<file path="src/rtl/int_bit_manip_ctrl.sv">
// Command sequencer for the 64-bit bit-manipulation datapath: expands range commands into per-bit operations.
// Optional statistics counters are compiled in with the INT_BIT_MANIP_CTRL_STATS_EN macro.
module int_bit_manip_ctrl #(
  parameter int BM_LAT = 1
) (
  input  logic        clk,
  input  logic        rst,
  input  logic        cmd_valid,
  output logic        cmd_ready,
  input  logic [2:0]  cmd_op,
  input  logic [63:0] cmd_opa,
  input  logic [5:0]  cmd_lo,
  input  logic [5:0]  cmd_hi,
  output logic        res_valid,
  input  logic        res_ready,
  output logic [63:0] res_data,
  output logic        res_err,
  output logic        bm_issue,
  output logic [2:0]  bm_operation,
  output logic [63:0] bm_opa,
  output logic [63:0] bm_opb,
  input  logic [63:0] bm_out
`ifdef INT_BIT_MANIP_CTRL_STATS_EN
  ,
  output logic [31:0] stat_cmds,
  output logic [31:0] stat_busy
`endif
);

  localparam logic [1:0] IDLE  = 2'd0;
  localparam logic [1:0] ISSUE = 2'd1;
  localparam logic [1:0] WAIT  = 2'd2;
  localparam logic [1:0] DONE  = 2'd3;

  localparam logic [2:0] OP_CLR  = 3'b000;
  localparam logic [2:0] OP_SET  = 3'b001;
  localparam logic [2:0] OP_CNT  = 3'b010;
  localparam logic [2:0] OP_PASS = 3'b011;

  localparam logic [2:0] LAST_WAIT = 3'(BM_LAT - 1);

  logic [1:0]  state_q, state_d;
  logic [63:0] w_q, w_d;
  logic [6:0]  c_q, c_d;
  logic [5:0]  i_q, i_d;
  logic [5:0]  hi_q, hi_d;
  logic [2:0]  op_q, op_d;
  logic [2:0]  wait_q, wait_d;
  logic [63:0] res_data_q, res_data_d;
  logic        res_err_q, res_err_d;
  logic        res_valid_q, res_valid_d;
  logic        bm_issue_q, bm_issue_d;
  logic [2:0]  bm_operation_q, bm_operation_d;
  logic        cmd_bad_s;

  assign cmd_ready    = (state_q == IDLE) && rst;
  assign res_valid    = res_valid_q;
  assign res_data     = res_data_q;
  assign res_err      = res_err_q;
  assign bm_issue     = bm_issue_q;
  assign bm_operation = bm_operation_q;
  assign bm_opa       = w_q;
  assign bm_opb       = {58'd0, i_q};

  // Illegal opcode, or a reversed range on one of the three range ops (PASS ignores lo/hi).
  assign cmd_bad_s = cmd_op[2] || ((cmd_op != OP_PASS) && (cmd_hi < cmd_lo));

  // Next-state, working-register and result computation.
  always_comb begin
    state_d    = state_q;
    w_d        = w_q;
    c_d        = c_q;
    i_d        = i_q;
    hi_d       = hi_q;
    op_d       = op_q;
    wait_d     = wait_q;
    res_data_d = res_data_q;
    res_err_d  = res_err_q;
    case (state_q)
      IDLE: begin
        if (cmd_valid) begin
          w_d    = cmd_opa;
          c_d    = 7'd0;
          hi_d   = cmd_hi;
          op_d   = cmd_op;
          wait_d = 3'd0;
          if (cmd_op == OP_PASS) begin
            i_d = 6'd0;
          end else begin
            i_d = cmd_lo;
          end
          if (cmd_bad_s) begin
            state_d    = DONE;
            res_data_d = 64'd0;
            res_err_d  = 1'b1;
          end else begin
            state_d    = ISSUE;
            res_data_d = 64'd0;
            res_err_d  = 1'b0;
          end
        end else begin
          state_d = IDLE;
        end
      end
      ISSUE: begin
        state_d = WAIT;
        wait_d  = 3'd0;
      end
      WAIT: begin
        if (wait_q == LAST_WAIT) begin
          wait_d = 3'd0;
          if (op_q == OP_CNT) begin
            c_d = c_q + {6'd0, bm_out[0]};
          end else begin
            w_d = bm_out;
          end
          // I stops at hi, so a range ending at 63 never wraps the index.
          if ((op_q == OP_PASS) || (i_q == hi_q)) begin
            state_d   = DONE;
            res_err_d = 1'b0;
            if (op_q == OP_CNT) begin
              res_data_d = {57'd0, c_d};
            end else begin
              res_data_d = bm_out;
            end
          end else begin
            i_d     = i_q + 6'd1;
            state_d = ISSUE;
          end
        end else begin
          wait_d = wait_q + 3'd1;
        end
      end
      DONE: begin
        if (res_ready) begin
          state_d = IDLE;
        end else begin
          state_d = DONE;
        end
      end
      default: begin
        state_d = IDLE;
      end
    endcase
  end

  // Output strobes are registered from the next state so they align with the state register.
  always_comb begin
    res_valid_d    = (state_d == DONE);
    bm_issue_d     = (state_d == ISSUE);
    if (state_d == ISSUE) begin
      bm_operation_d = op_d;
    end else begin
      bm_operation_d = OP_PASS;
    end
  end

  // State and output registers with synchronous active-low reset.
  always_ff @(posedge clk) begin
    if (!rst) begin
      state_q        <= IDLE;
      w_q            <= 64'd0;
      c_q            <= 7'd0;
      i_q            <= 6'd0;
      hi_q           <= 6'd0;
      op_q           <= 3'd0;
      wait_q         <= 3'd0;
      res_data_q     <= 64'd0;
      res_err_q      <= 1'b0;
      res_valid_q    <= 1'b0;
      bm_issue_q     <= 1'b0;
      bm_operation_q <= OP_PASS;
    end else begin
      state_q        <= state_d;
      w_q            <= w_d;
      c_q            <= c_d;
      i_q            <= i_d;
      hi_q           <= hi_d;
      op_q           <= op_d;
      wait_q         <= wait_d;
      res_data_q     <= res_data_d;
      res_err_q      <= res_err_d;
      res_valid_q    <= res_valid_d;
      bm_issue_q     <= bm_issue_d;
      bm_operation_q <= bm_operation_d;
    end
  end

`ifdef INT_BIT_MANIP_CTRL_STATS_EN
  logic [31:0] stat_cmds_q, stat_cmds_d;
  logic [31:0] stat_busy_q, stat_busy_d;

  assign stat_cmds = stat_cmds_q;
  assign stat_busy = stat_busy_q;

  // Completed result handshakes (errors included) and non-idle cycles, both wrapping.
  always_comb begin
    stat_cmds_d = stat_cmds_q;
    stat_busy_d = stat_busy_q;
    if (res_valid_q && res_ready) begin
      stat_cmds_d = stat_cmds_q + 32'd1;
    end else begin
      stat_cmds_d = stat_cmds_q;
    end
    if (state_q != IDLE) begin
      stat_busy_d = stat_busy_q + 32'd1;
    end else begin
      stat_busy_d = stat_busy_q;
    end
  end

  // Statistics registers.
  always_ff @(posedge clk) begin
    if (!rst) begin
      stat_cmds_q <= 32'd0;
      stat_busy_q <= 32'd0;
    end else begin
      stat_cmds_q <= stat_cmds_d;
      stat_busy_q <= stat_busy_d;
    end
  end
`endif

endmodule

</file>
<file path="config.mk">
export PLATFORM = ihp-sg13g2
export DESIGN_NAME = int_bit_manip_ctrl
export DESIGN_NICKNAME = d
export VERILOG_FILES = /design/src/rtl/int_bit_manip_ctrl.sv
export SDC_FILE = /design/constraint.sdc
export NUM_CORES = 1
export LEC_CHECK = 0
export BUFFER_PORTS_ARGS = -buffer_cell sg13g2_buf_2
export CAP_MARGIN = 20
export CORE_ASPECT_RATIO = 0.5
export CORE_MARGIN = 22
export CORE_UTILIZATION = 45
export DETAILED_ROUTE_END_ITERATION = 8
export PLACE_DENSITY = 0.73
export SYNTH_ARGS = -nofsm -noshare
export SYNTH_HDL_FRONTEND = slang
export SYNTH_SLANG_ARGS = --single-unit
</file>
<file path="constraint.sdc">
create_clock -name clk -period 1.32 [get_ports clk]
set_input_delay 0.066 -clock clk [delete_from_list [all_inputs] [get_ports clk]]
set_output_delay 0.066 -clock clk [all_outputs]
set_load 0.01 [all_outputs]
</file>
Yosys cells after proc, flatten, opt, wreduce, memory -nomap -nowiden:

Cells that the tools add are included.

* register bits after elaboration: 161
* input bits: 147
* output and inout port bits: 199

* add/subtract/negate cells: 3
* order comparisons: 1
* equal/unequal tests: 15
* mux-type cells: 34
* reductions and logical operators: 15

Operator list (count)
* $mux W64: 7
* $pmux W64 S2: 2
* $mux W6: 4
* $mux W7: 3
* $pmux W7 S2: 1
* $mux W3: 4
* $pmux W6 S2: 1
* $reduce_and A4 Y1: 3
* $mux W2: 5
* $ne A2 B2 Y1 const B: 5
* $eq A3 B2 Y1 const B: 3
* $pmux W3 S3: 1
* $pmux W2 S4: 1
* $add A7 B1 Y7: 1
* $add A6 B1 Y6 const B: 1
* $eq A2 B2 Y1 const B: 3
* $eq A6 B6 Y1: 1
* $lt A6 B6 Y1: 1
* $reduce_and A2 Y1: 3
* $eq A2 B1 Y1 const B: 2
* $mux W1: 4
* $add A3 B1 Y3 const B: 1
* $logic_not A3 Y1: 1
* $ne A3 B2 Y1 const B: 1
* 7 further kinds: 9

Logic depth before layout (Yosys ltp):

Gate-level depths: netlist of the first run.

* word-level depth: 8
* depth in mapped cells: 9

Least setup slack after synthesis of the first run:

No wires, ideal clock.

* path kind: flip-flop to flip-flop
* start: register i_q[2]
* end: register res_data_q[24] (netlist: res_data[24])
* arrival time: 1100 ps
* data required time: 1193 ps
* path slack: 93 ps
* cell stages (with the launch flop): 10
* period minus slack after synthesis: 1227 ps
* cell sequence: dfrbpq_1 -> xor2_1 -> nor4_1 -> a22oi_1 -> buf_4 -> a21oi_2 -> buf_16 -> buf_16 -> nand3_1 -> o21ai_1

* word-level cells in the longest chain between the ends: 4

Ends and longest elaborated chain
* from (decl): RTL line 45 `logic [5:0] i_q, i_d;`
* from (signal assigned): RTL line 177 `i_q <= i_d;`
* $eq A6 B6 Y1: RTL line 118 `if ((op_q == OP_PASS) || (i_q == hi_q)) begin`
* $logic_or A1 B1 Y1: RTL line 118
* $ne A2 B2 Y1 (no line)
* $reduce_and A4 Y1 (no line)
* to (signal assigned): RTL line 181 `res_data_q <= res_data_d;`
* to (decl): RTL line 49 `logic [63:0] res_data_q, res_data_d;`

Every way passes these cells.
A chain may end at the register's enable or synchronous reset.

Worst setup path in the final report of the first run:

* start: register hi_q[2]
* end: register res_data_q[24] (netlist: res_data[24])

* word-level cells in the longest chain between the ends: 4

Ends and longest elaborated chain
* from (decl): RTL line 46 `logic [5:0] hi_q, hi_d;`
* from (signal assigned): RTL line 178 `hi_q <= hi_d;`
* $eq A6 B6 Y1: RTL line 118
* $logic_or A1 B1 Y1: RTL line 118
* $ne A2 B2 Y1 (no line)
* $reduce_and A4 Y1 (no line)

Every way passes these cells.

==> results.json, run 1 <==
{
  "p_leak_nw": 920,
  "regArea_um2": 7900,
  "cts_buffers": 49,
  "seqPwrFrac_pct": 44.9,
  "clock.fmax_mhz": 769,
  "irDropWorstVdd_uv": 15500,
  "die_x_um": 311,
  "drc": 0,
  "yosysWarningCount": 1,
  "cts_tree": "done",
  "grt_pass1_wl_mm": 67.6,
  "final_net_count": 1825,
  "p_int_mw": 12.9,
  "core_um2": 35300,
  "finalWeightedCongestion": 0.551,
  "cp_max_fo": 7,
  "drv_fanout": 1,
  "die_h_um": 178,
  "clkLatencyLatePin_ns": 0.37,
  "pwr-share-clk_pct": 31.9,
  "layout_commonest_cell": "buf_2",
  "clock-sinks": 161,
  "wl_per_cell_um": 27.8,
  "power_frac_comb_pct": 23.2,
  "min_path_type": "primary input to flop",
  "avgSynthCellArea_um2": 16.3,
  "diodes": 0,
  "drv_slew": 0,
  "hold_violations": 0,
  "postRouteAntennaNets": 0,
  "slew-limit-headroom_pct": 87.3,
  "fin_crit_sh_pct": 98.5,
  "grt_max_degree": 17,
  "worst_pin_slew_ns": 0.317,
  "swShare_pct": 22.1,
  "syn_area_um2": 16100,
  "clock_skew_ns": 0.00653,
  "maxCapViolCount": 0,
  "drt_iter0_markers": 598,
  "multi_input_area_um2": 6480,
  "dp_slack_ns": -0.0643,
  "fin_crit_ns": 1.30,
  "final_cell_mix": "310 x buf_2, 168 x nand2_1, 161 x tiehi, 156 x dfrbpq_1, 122 x dlygate4sd3_1",
  "n_fill_cell": 1609,
  "die_area_um2": 55300,
  "via_count": 9250,
  "synth_cell_types": 34,
  "violations": "max-fanout violations",
  "grt_pass1_vias": 8963,
  "synth_cells": 984,
  "cts.clk_slew.worst_paths_ns": 0.03,
  "arrival_ns": 1.51,
  "start_util_pct": 45.5,
  "drt-total-wl_mm": 46.7,
  "first_pass_iters": 5,
  "drive_above_1_share_pct": 24.9,
  "post-dp-hpwl_mm": 34.6,
  "endpoint_kind": "flop",
  "synth-seq-cells": 161,
  "grt_util_all_layers_pct": 10.6,
  "clk_path_buf_depth": 3,
  "worst_slack_ns": 0.0194,
  "cp.required_ns": 1.53,
  "report.final.setup_viol": 0,
  "area_growth_syn_to_layout_pct": 49.6,
  "power_switching_mw": 3.66,
  "grt_antenna_before_repair": 0,
  "synth.yosys.seq_area_share_pct": 49.1,
  "portBuffers": 287,
  "status": "finished with violations",
  "cts-htree-levels": 5,
  "rows": 35,
  "vias_per_cell": 5.52,
  "whs_ns": 0.0161,
  "critPathLaunchType": "flop",
  "well_tap_count": 0,
  "cellPowerDensity_nw_per_um2": 690,
  "rsz0062_at_grt": "yes",
  "cts-root-buf": "buf_8",
  "ios": 346,
  "gr-total-overflow": 0,
  "path_class": "flop to flop"
}
==> stage by stage <==
step | instances | utilization (%) | area, um^2 | power, mW | setup TNS [ns]
2_1_floorplan | 1201 | - | 17600 | 9.70 | 0
3_3_place_gp | 1496 | 56.7 | 20000 | 10.5 | 0
3_5_place_dp | 1497 | 56.7 | 20000 | 10.6 | -0.284
4_1_cts | 1670 | 66.7 | 23600 | 16.1 | 0
5_1_grt | 1677 | 68.1 | 24000 | 17.2 | -1.98
6_report | 1677 | 68.1 | 24000 | 16.6 | 0
==> registers in the layout, indices dropped and copies added, names as in the netlist <==
signal        count
bm_opa           64
res_data         64
c_q               7
hi_q              6
i_q               6
bm_operation      3
op_q              3
wait_q            3
state_q           2
bm_issue          1
res_err           1
res_valid         1
==> critical path, cell delays in order, from the launching register on <==
cell,delay (ns)
dfrbpq_1,0.18
xor2_1,0.11
nor4_2,0.15
a22oi_1,0.13
a21oi_2,0.12
buf_8,0.12
buf_16,0.09
buf_16,0.06
nand3_1,0.08
o21ai_1,0.09
==> area by class of cell <==
cell class,count,area share (%)
inverter,14,0.317
timing repair buffer,564,27.0
clock inverter,1,0.0226
clock buffer,49,6.26
sequential,161,32.8
tie,219,6.61
multi-input combinational,669,27.0
==> repair_timing <==
action	in CTS	in global routing
pin swaps	3	46
setup buffers	1	8
endpoints found under the setup margin	37	78
endpoints found under the hold margin	126	0
hold buffers	122	0
gates resized for setup	4	50
==> final timing paths <==
| check | startpoint | to | slack [ns] | cells past startpoint |
|---|---|---|---|---|
| worst min register to register | res_data[11] | res_data[11] | 0.29 | 2 |
| worst min-delay path | bm_out[2] | res_data[2] | 0.02 | 4 |
| worst max-delay path | hi_q[2] | res_data[24] | 0.02 | 9 |
| worst max register to register | hi_q[2] | res_data[24] | 0.02 | 9 |
==> per-layer routing <==
layer,vias to the layer above,routed length (um),GRT usage (%)
Metal1,4538,-,-
Metal2,4306,28700,31.5
Metal3,406,14700,12.3
Metal4,0,3250,1.36
Metal5,-,0,0
==> Yosys cell counts (all sizes together) <==
master / count / area (um^2)
a21o: 4 / 50.8
a21oi: 93 / 855
a221oi: 1 / 14.5
a22oi: 8 / 86.8
and2: 4 / 36.3
and3: 3 / 38.1
and4: 2 / 29.0
buf: 138 / 1650
dfrbpq: 161 / 7890
inv: 14 / 76.2
mux2: 62 / 1120
nand2: 170 / 1240
nand2b: 72 / 653
nand3: 71 / 644
nand3b: 1 / 12.7
nand4: 6 / 65.3
nor2: 33 / 247
nor2b: 12 / 109
nor3: 4 / 43.5
nor4: 3 / 32.7
o21ai: 104 / 943
or2: 3 / 27.2
tiehi: 1 / 7.26
tielo: 1 / 7.26
xnor2: 4 / 58.1
xor2: 9 / 131
==> cells by family (layout without fill, tap and decap cells) <==
group / count (synthesis) / in the layout / share of synthesized area (%)
compound gates: 210 / 210 / 12.1
xor+xnor: 13 / 13 / 1.17
buf+inv: 152 / 628 / 10.8
flops: 161 / 161 / 49.1
mux: 62 / 62 / 7.00
other cells: 2 / 219 / 0.0903
simple gates: 384 / 384 / 19.8
==> power by group through the flow <==
stage                     clock, mW  combinational (mW)  sequential (mW)
after floorplan                   0                2.16             7.54
after global placement            0                3.02             7.48
after detailed placement          0                3.09             7.50
after CTS                      5.32                3.35             7.44
after global routing           5.55                4.13             7.48
final                          5.29                3.84             7.45
Power figures use the tool's default switching activity.
==> run 2: changes to the inputs <==
- PLACE_DENSITY: 0.73 -> 0.81
==> results.json, run 2 (same netlist as run 1, synthesis figures left out) <==
{
  "status": "finished with violations",
  "violations": "max-fanout violations, negative setup slack",
  "diodes": 0,
  "start_util_pct": 45.5,
  "post-dp-hpwl_mm": 35.5,
  "report.final.setup_viol": 6,
  "well_tap_count": 0,
  "irDropWorstVdd_uv": 18800,
  "clk_path_buf_depth": 3,
  "n_fill_cell": 1503,
  "r2r-start": "state_q[1]",
  "placedCellCount": 1485,
  "power_frac_comb_pct": 24.6,
  "fin_area_um2": 24300,
  "rows": 35,
  "ios": 346,
  "portBuffers": 287,
  "final_net_count": 1835,
  "worst_pin_slew_ns": 0.337,
  "via_count": 9882,
  "first_pass_iters": 5,
  "postRouteAntennaNets": 0,
  "grt_util_all_layers_pct": 11.4,
  "busiest_layer": "Metal2",
  "cellPowerDensity_nw_per_um2": 696,
  "grt_pass1_wl_mm": 71.3,
  "grtUsagemetal4_pct": 2.97,
  "cts-root-buf": "buf_8",
  "worst_slack_ns": -0.0390,
  "die_area_um2": 55300,
  "cts_tree": "done",
  "cp.required_ns": 1.56,
  "clock.fmax_mhz": 736,
  "area_growth_syn_to_layout_pct": 51.5,
  "grt_max_degree": 17,
  "grt_antenna_before_repair": 0,
  "vias_per_cell": 5.86,
  "power_switching_mw": 3.87,
  "wl_per_cell_um": 31.3,
  "clock_skew_ns": 0.00796,
  "use_metal3_pct": 12.3,
  "grt_pass1_vias": 9143,
  "endpoint_kind": "flop",
  "hold_violations": 0,
  "critPathLaunchType": "flop",
  "arrival_ns": 1.60,
  "drv_slew": 0,
  "fin_crit_ns": 1.36,
  "slew-limit-headroom_pct": 86.5,
  "core_um2": 35300,
  "min_path_type": "primary input to flop",
  "final_cell_mix": "310 x buf_2, 167 x nand2_1, 161 x tiehi, 155 x dfrbpq_1, 127 x dlygate4sd3_1",
  "cp_max_fo": 8,
  "die_x_um": 311,
  "die_h_um": 178,
  "drt-total-wl_mm": 52.8,
  "finalWeightedCongestion": 0.525,
  "hold_path_startpoint": "cmd_opa[56]",
  "final_util_pct": 68.9,
  "fin_cells": 1687,
  "clock-sinks": 161,
  "maxCapViolCount": 0,
  "swShare_pct": 22.8,
  "seqPwrFrac_pct": 44.0,
  "drt_iter0_markers": 782,
  "gr-total-overflow": 0,
  "cts.clk_slew.worst_paths_ns": 0.03,
  "p_leak_nw": 927,
  "clkLatencyLatePin_ns": 0.37,
  "power_mw": 17.0,
  "drv_fanout": 1,
  "path_class": "flop to flop",
  "fin_crit_sh_pct": 103,
  "rsz0062_at_grt": "yes",
  "pwr-share-clk_pct": 31.4,
  "grtUsagemetal2_pct": 33.3,
  "p_int_mw": 13.1,
  "layout_commonest_cell": "buf_2",
  "drive_above_1_share_pct": 25.4,
  "crit_start": "state_q[1]",
  "cts-htree-levels": 5,
  "dpl_cell_area_um2": 20100,
  "cts_buffers": 49,
  "drc": 0
}
run 2: cell count changes in the layout (fill, tap and decap cells not counted), sizes merged:
cell	before	now
buf	491	496
dlygate4sd3	122	127
run 2: power by group through the flow:
| stage | combinational [mW] | sequential, mW | clock (mW) |
|---|---|---|---|
| 6_report | 4.18 | 7.46 | 5.32 |
| 3_3_place_gp | 3.16 | 7.46 | 0 |
| 3_5_place_dp | 3.24 | 7.48 | 0 |
| 5_1_grt | 4.43 | 7.49 | 5.56 |
| 2_1_floorplan | 2.16 | 7.54 | 0 |
| 4_1_cts | 3.53 | 7.43 | 5.30 |
run 2: final timing paths:
kind,endpoint,slack [ns],cells after the start
max,res_data[39],-0.04,8
min,bm_opa[56],0.02,4
max reg2reg,res_data[39],-0.04,8
min reg2reg,res_data[26],0.29,2
run 2: timing repair:
item,4_1_cts,5_1_grt
pin swaps,3,50
hold buffers,126,1
setup buffers,4,21
resized for setup,6,58
setup endpoints to repair,48,72
hold endpoints to repair,128,1
run 2: layout make-up:
class | instances | area (um^2) | area share, %
clock buffer | 49 | 1500 | 6.18
clock inverter | 1 | 5.44 | 0.0224
inverter | 14 | 76.2 | 0.313
multi-input combinational | 669 | 6500 | 26.7
sequential | 161 | 7900 | 32.4
tie | 219 | 1590 | 6.53
timing repair buffer | 574 | 6770 | 27.8
run 2: through the flow:
| stage | setup slack (ns) | hold WS, ns | setup TNS, ns |
|---|---|---|---|
| 3_3_place_gp | 0.0287 | 0.239 | 0 |
| 4_1_cts | 0.000849 | 0.00134 | 0 |
| 5_1_grt | -0.125 | -0.00704 | -2.79 |
| 6_report | -0.0390 | 0.0154 | -0.113 |
| 3_5_place_dp | -0.0584 | 0.242 | -0.701 |
| 2_1_floorplan | 0.0927 | 0.165 | 0 |
run 2: worst max-delay path, stage by stage (launching register included):
cell and delay, ns:
dfrbpq_2 0.21, nor2b_2 0.13, buf_2 0.11, nand2_1 0.10, nor2_2 0.12, buf_8 0.11
buf_1 0.19, nand3_1 0.19, o21ai_1 0.07
run 2: layer usage:
layer | routed length, um | vias to the layer above | part of all wire (%)
Metal4 | 7060 | 6 | 13
Metal1 | - | 4566 | -
Metal3 | 15700 | 662 | 30
Metal2 | 30100 | 4648 | 57
Metal5 | 28 | - | 0.053
==> run 3: changes to the inputs <==
- CTS_BUF_LIST: unset -> sg13g2_buf_2
==> results.json, run 3 (same netlist as run 1, synthesis figures left out) <==
{
  "portBuffers": 287,
  "report.final.setup_viol": 0,
  "power_switching_mw": 3.25,
  "fin_crit_sh_pct": 99.1,
  "first_pass_iters": 5,
  "well_tap_count": 0,
  "final_cell_mix": "362 x buf_2, 167 x nand2_1, 161 x tiehi, 154 x dfrbpq_1, 146 x dlygate4sd3_1",
  "clock_skew_ns": 0.0290,
  "layout_commonest_cell": "buf_2",
  "via_count": 9643,
  "clkLatencyLatePin_ns": 0.45,
  "drt_iter0_markers": 704,
  "crit_path_top_delay_cell": "dfrbpq_1",
  "grt_pass1_wl_mm": 70.7,
  "wl_per_cell_um": 29.5,
  "drv_slew": 0,
  "hold_violations": 0,
  "fin_crit_ns": 1.31,
  "die_x_um": 311,
  "irDropWorstVdd_uv": 15000,
  "drt-total-wl_mm": 49.6,
  "grt_pass1_vias": 9087,
  "diodes": 0,
  "min_path_type": "primary input to flop",
  "max_stage_delay_ns": 0.27,
  "cts-htree-levels": 5,
  "pwr-share-clk_pct": 14.9,
  "critPathLaunchType": "flop",
  "cts_buffers": 49,
  "maxCapViolCount": 0,
  "final_util_pct": 65.7,
  "fin_area_um2": 23200,
  "arrival_ns": 1.60,
  "critPathTopFamily": "compound AO/OA/AOI/OAI gates",
  "status": "finished with violations",
  "drv_fanout": 1,
  "grt_antenna_before_repair": 0,
  "start_util_pct": 45.5,
  "ios": 346,
  "p_int_mw": 9.95,
  "cp.required_ns": 1.61,
  "die_area_um2": 55300,
  "rows": 35,
  "cellPowerDensity_nw_per_um2": 569,
  "die_h_um": 178,
  "violations": "max-fanout violations",
  "final_net_count": 1832,
  "worst_pin_slew_ns": 0.300,
  "core_um2": 35300,
  "cts-root-buf": "buf_2",
  "finalWeightedCongestion": 0.525,
  "area_growth_syn_to_layout_pct": 44.4,
  "slew-limit-headroom_pct": 88.0,
  "seqPwrFrac_pct": 55.9,
  "drc": 0,
  "cp_max_fo": 7,
  "n_fill_cell": 1641,
  "clock-sinks": 161,
  "reg2reg_slack_ns": 0.01,
  "path_cells": "xor2_1, nor2_1, a22oi_1, a21oi_2, buf_8, buf_8, buf_1, o21ai_1",
  "power_frac_comb_pct": 29.2,
  "clock.fmax_mhz": 764,
  "drive_above_1_share_pct": 25.2,
  "gr-total-overflow": 0,
  "crit_path_frequent_cell": "buf_8",
  "cts.clk_slew.worst_paths_ns": 0.07,
  "vias_per_cell": 5.73,
  "dpl_cell_area_um2": 20100,
  "grt_util_all_layers_pct": 11.3,
  "worst-path-buf-inv": 3,
  "path_class": "flop to flop",
  "cts_tree": "done",
  "endpoint_kind": "flop",
  "p_leak_nw": 948,
  "rsz0062_at_grt": "yes",
  "post-dp-hpwl_mm": 35.5,
  "swShare_pct": 24.6,
  "clk_path_buf_depth": 3,
  "grt_max_degree": 17,
  "postRouteAntennaNets": 0
}
run 3: power groups by stage:
stage	Combinational, mW	Sequential [mW]	Clock [mW]
2_1_floorplan	2.16	7.54	0
3_3_place_gp	3.16	7.46	0
3_5_place_dp	3.24	7.48	0
4_1_cts	3.56	7.36	1.95
5_1_grt	4.11	7.40	2.18
6_report	3.85	7.38	1.97
run 3: area by class of cell:
| type | count | area (um^2) | share of cell area (%) |
|---|---|---|---|
| Clock buffer | 49 | 445 | 1.92 |
| Clock inverter | 1 | 5.44 | 0.0235 |
| Inverter | 14 | 76.2 | 0.328 |
| Multi-Input combinational cell | 669 | 6490 | 28.0 |
| Sequential cell | 161 | 7900 | 34.0 |
| Tie cell | 219 | 1590 | 6.85 |
| Timing Repair Buffer | 571 | 6700 | 28.9 |
run 3: stage by stage:
stage          TNS (ns)  worst slack (ns)  cells  total power [mW]  hold slack (ns)
2_1_floorplan         0            0.0927   1201              9.70            0.165
3_3_place_gp          0            0.0287   1484              10.6            0.239
3_5_place_dp     -0.701           -0.0584   1485              10.7            0.242
4_1_cts         -0.0156           -0.0156   1682              12.9           0.0208
5_1_grt           -1.63           -0.0675   1684              13.7            0.119
6_report              0            0.0112   1684              13.2            0.184
run 3: repair_timing:
item	CTS	global route
endpoints found under the setup margin	60	90
hold endpoints to repair	149	1
pin swaps	8	46
resized for setup	8	41
setup buffers	2	2
hold buffers	145	1
run 3: metal layers:
layer	global-route usage, %	wire length (um)	vias up
Metal4	2.23	5420	2
Metal3	12.2	14900	597
Metal2	33.8	29300	4497
Metal1	-	-	4547
Metal5	0	1	-
run 3: path summary, 6_finish.rpt:
check,from,end,cells after the start
worst max register to register,i_q[4],res_data[51],8
worst min-delay path,bm_out[40],res_data[40],4
worst max-delay path,i_q[4],res_data[51],8
worst min register to register,res_data[26],res_data[26],2
run 3: worst reg2reg max path, stage delays in order, from the launching register on:
cell	delay, ns
dfrbpq_1	0.27
xor2_1	0.13
nor2_1	0.04
a22oi_1	0.14
a21oi_2	0.11
buf_8	0.12
buf_8	0.09
buf_1	0.12
o21ai_1	0.14
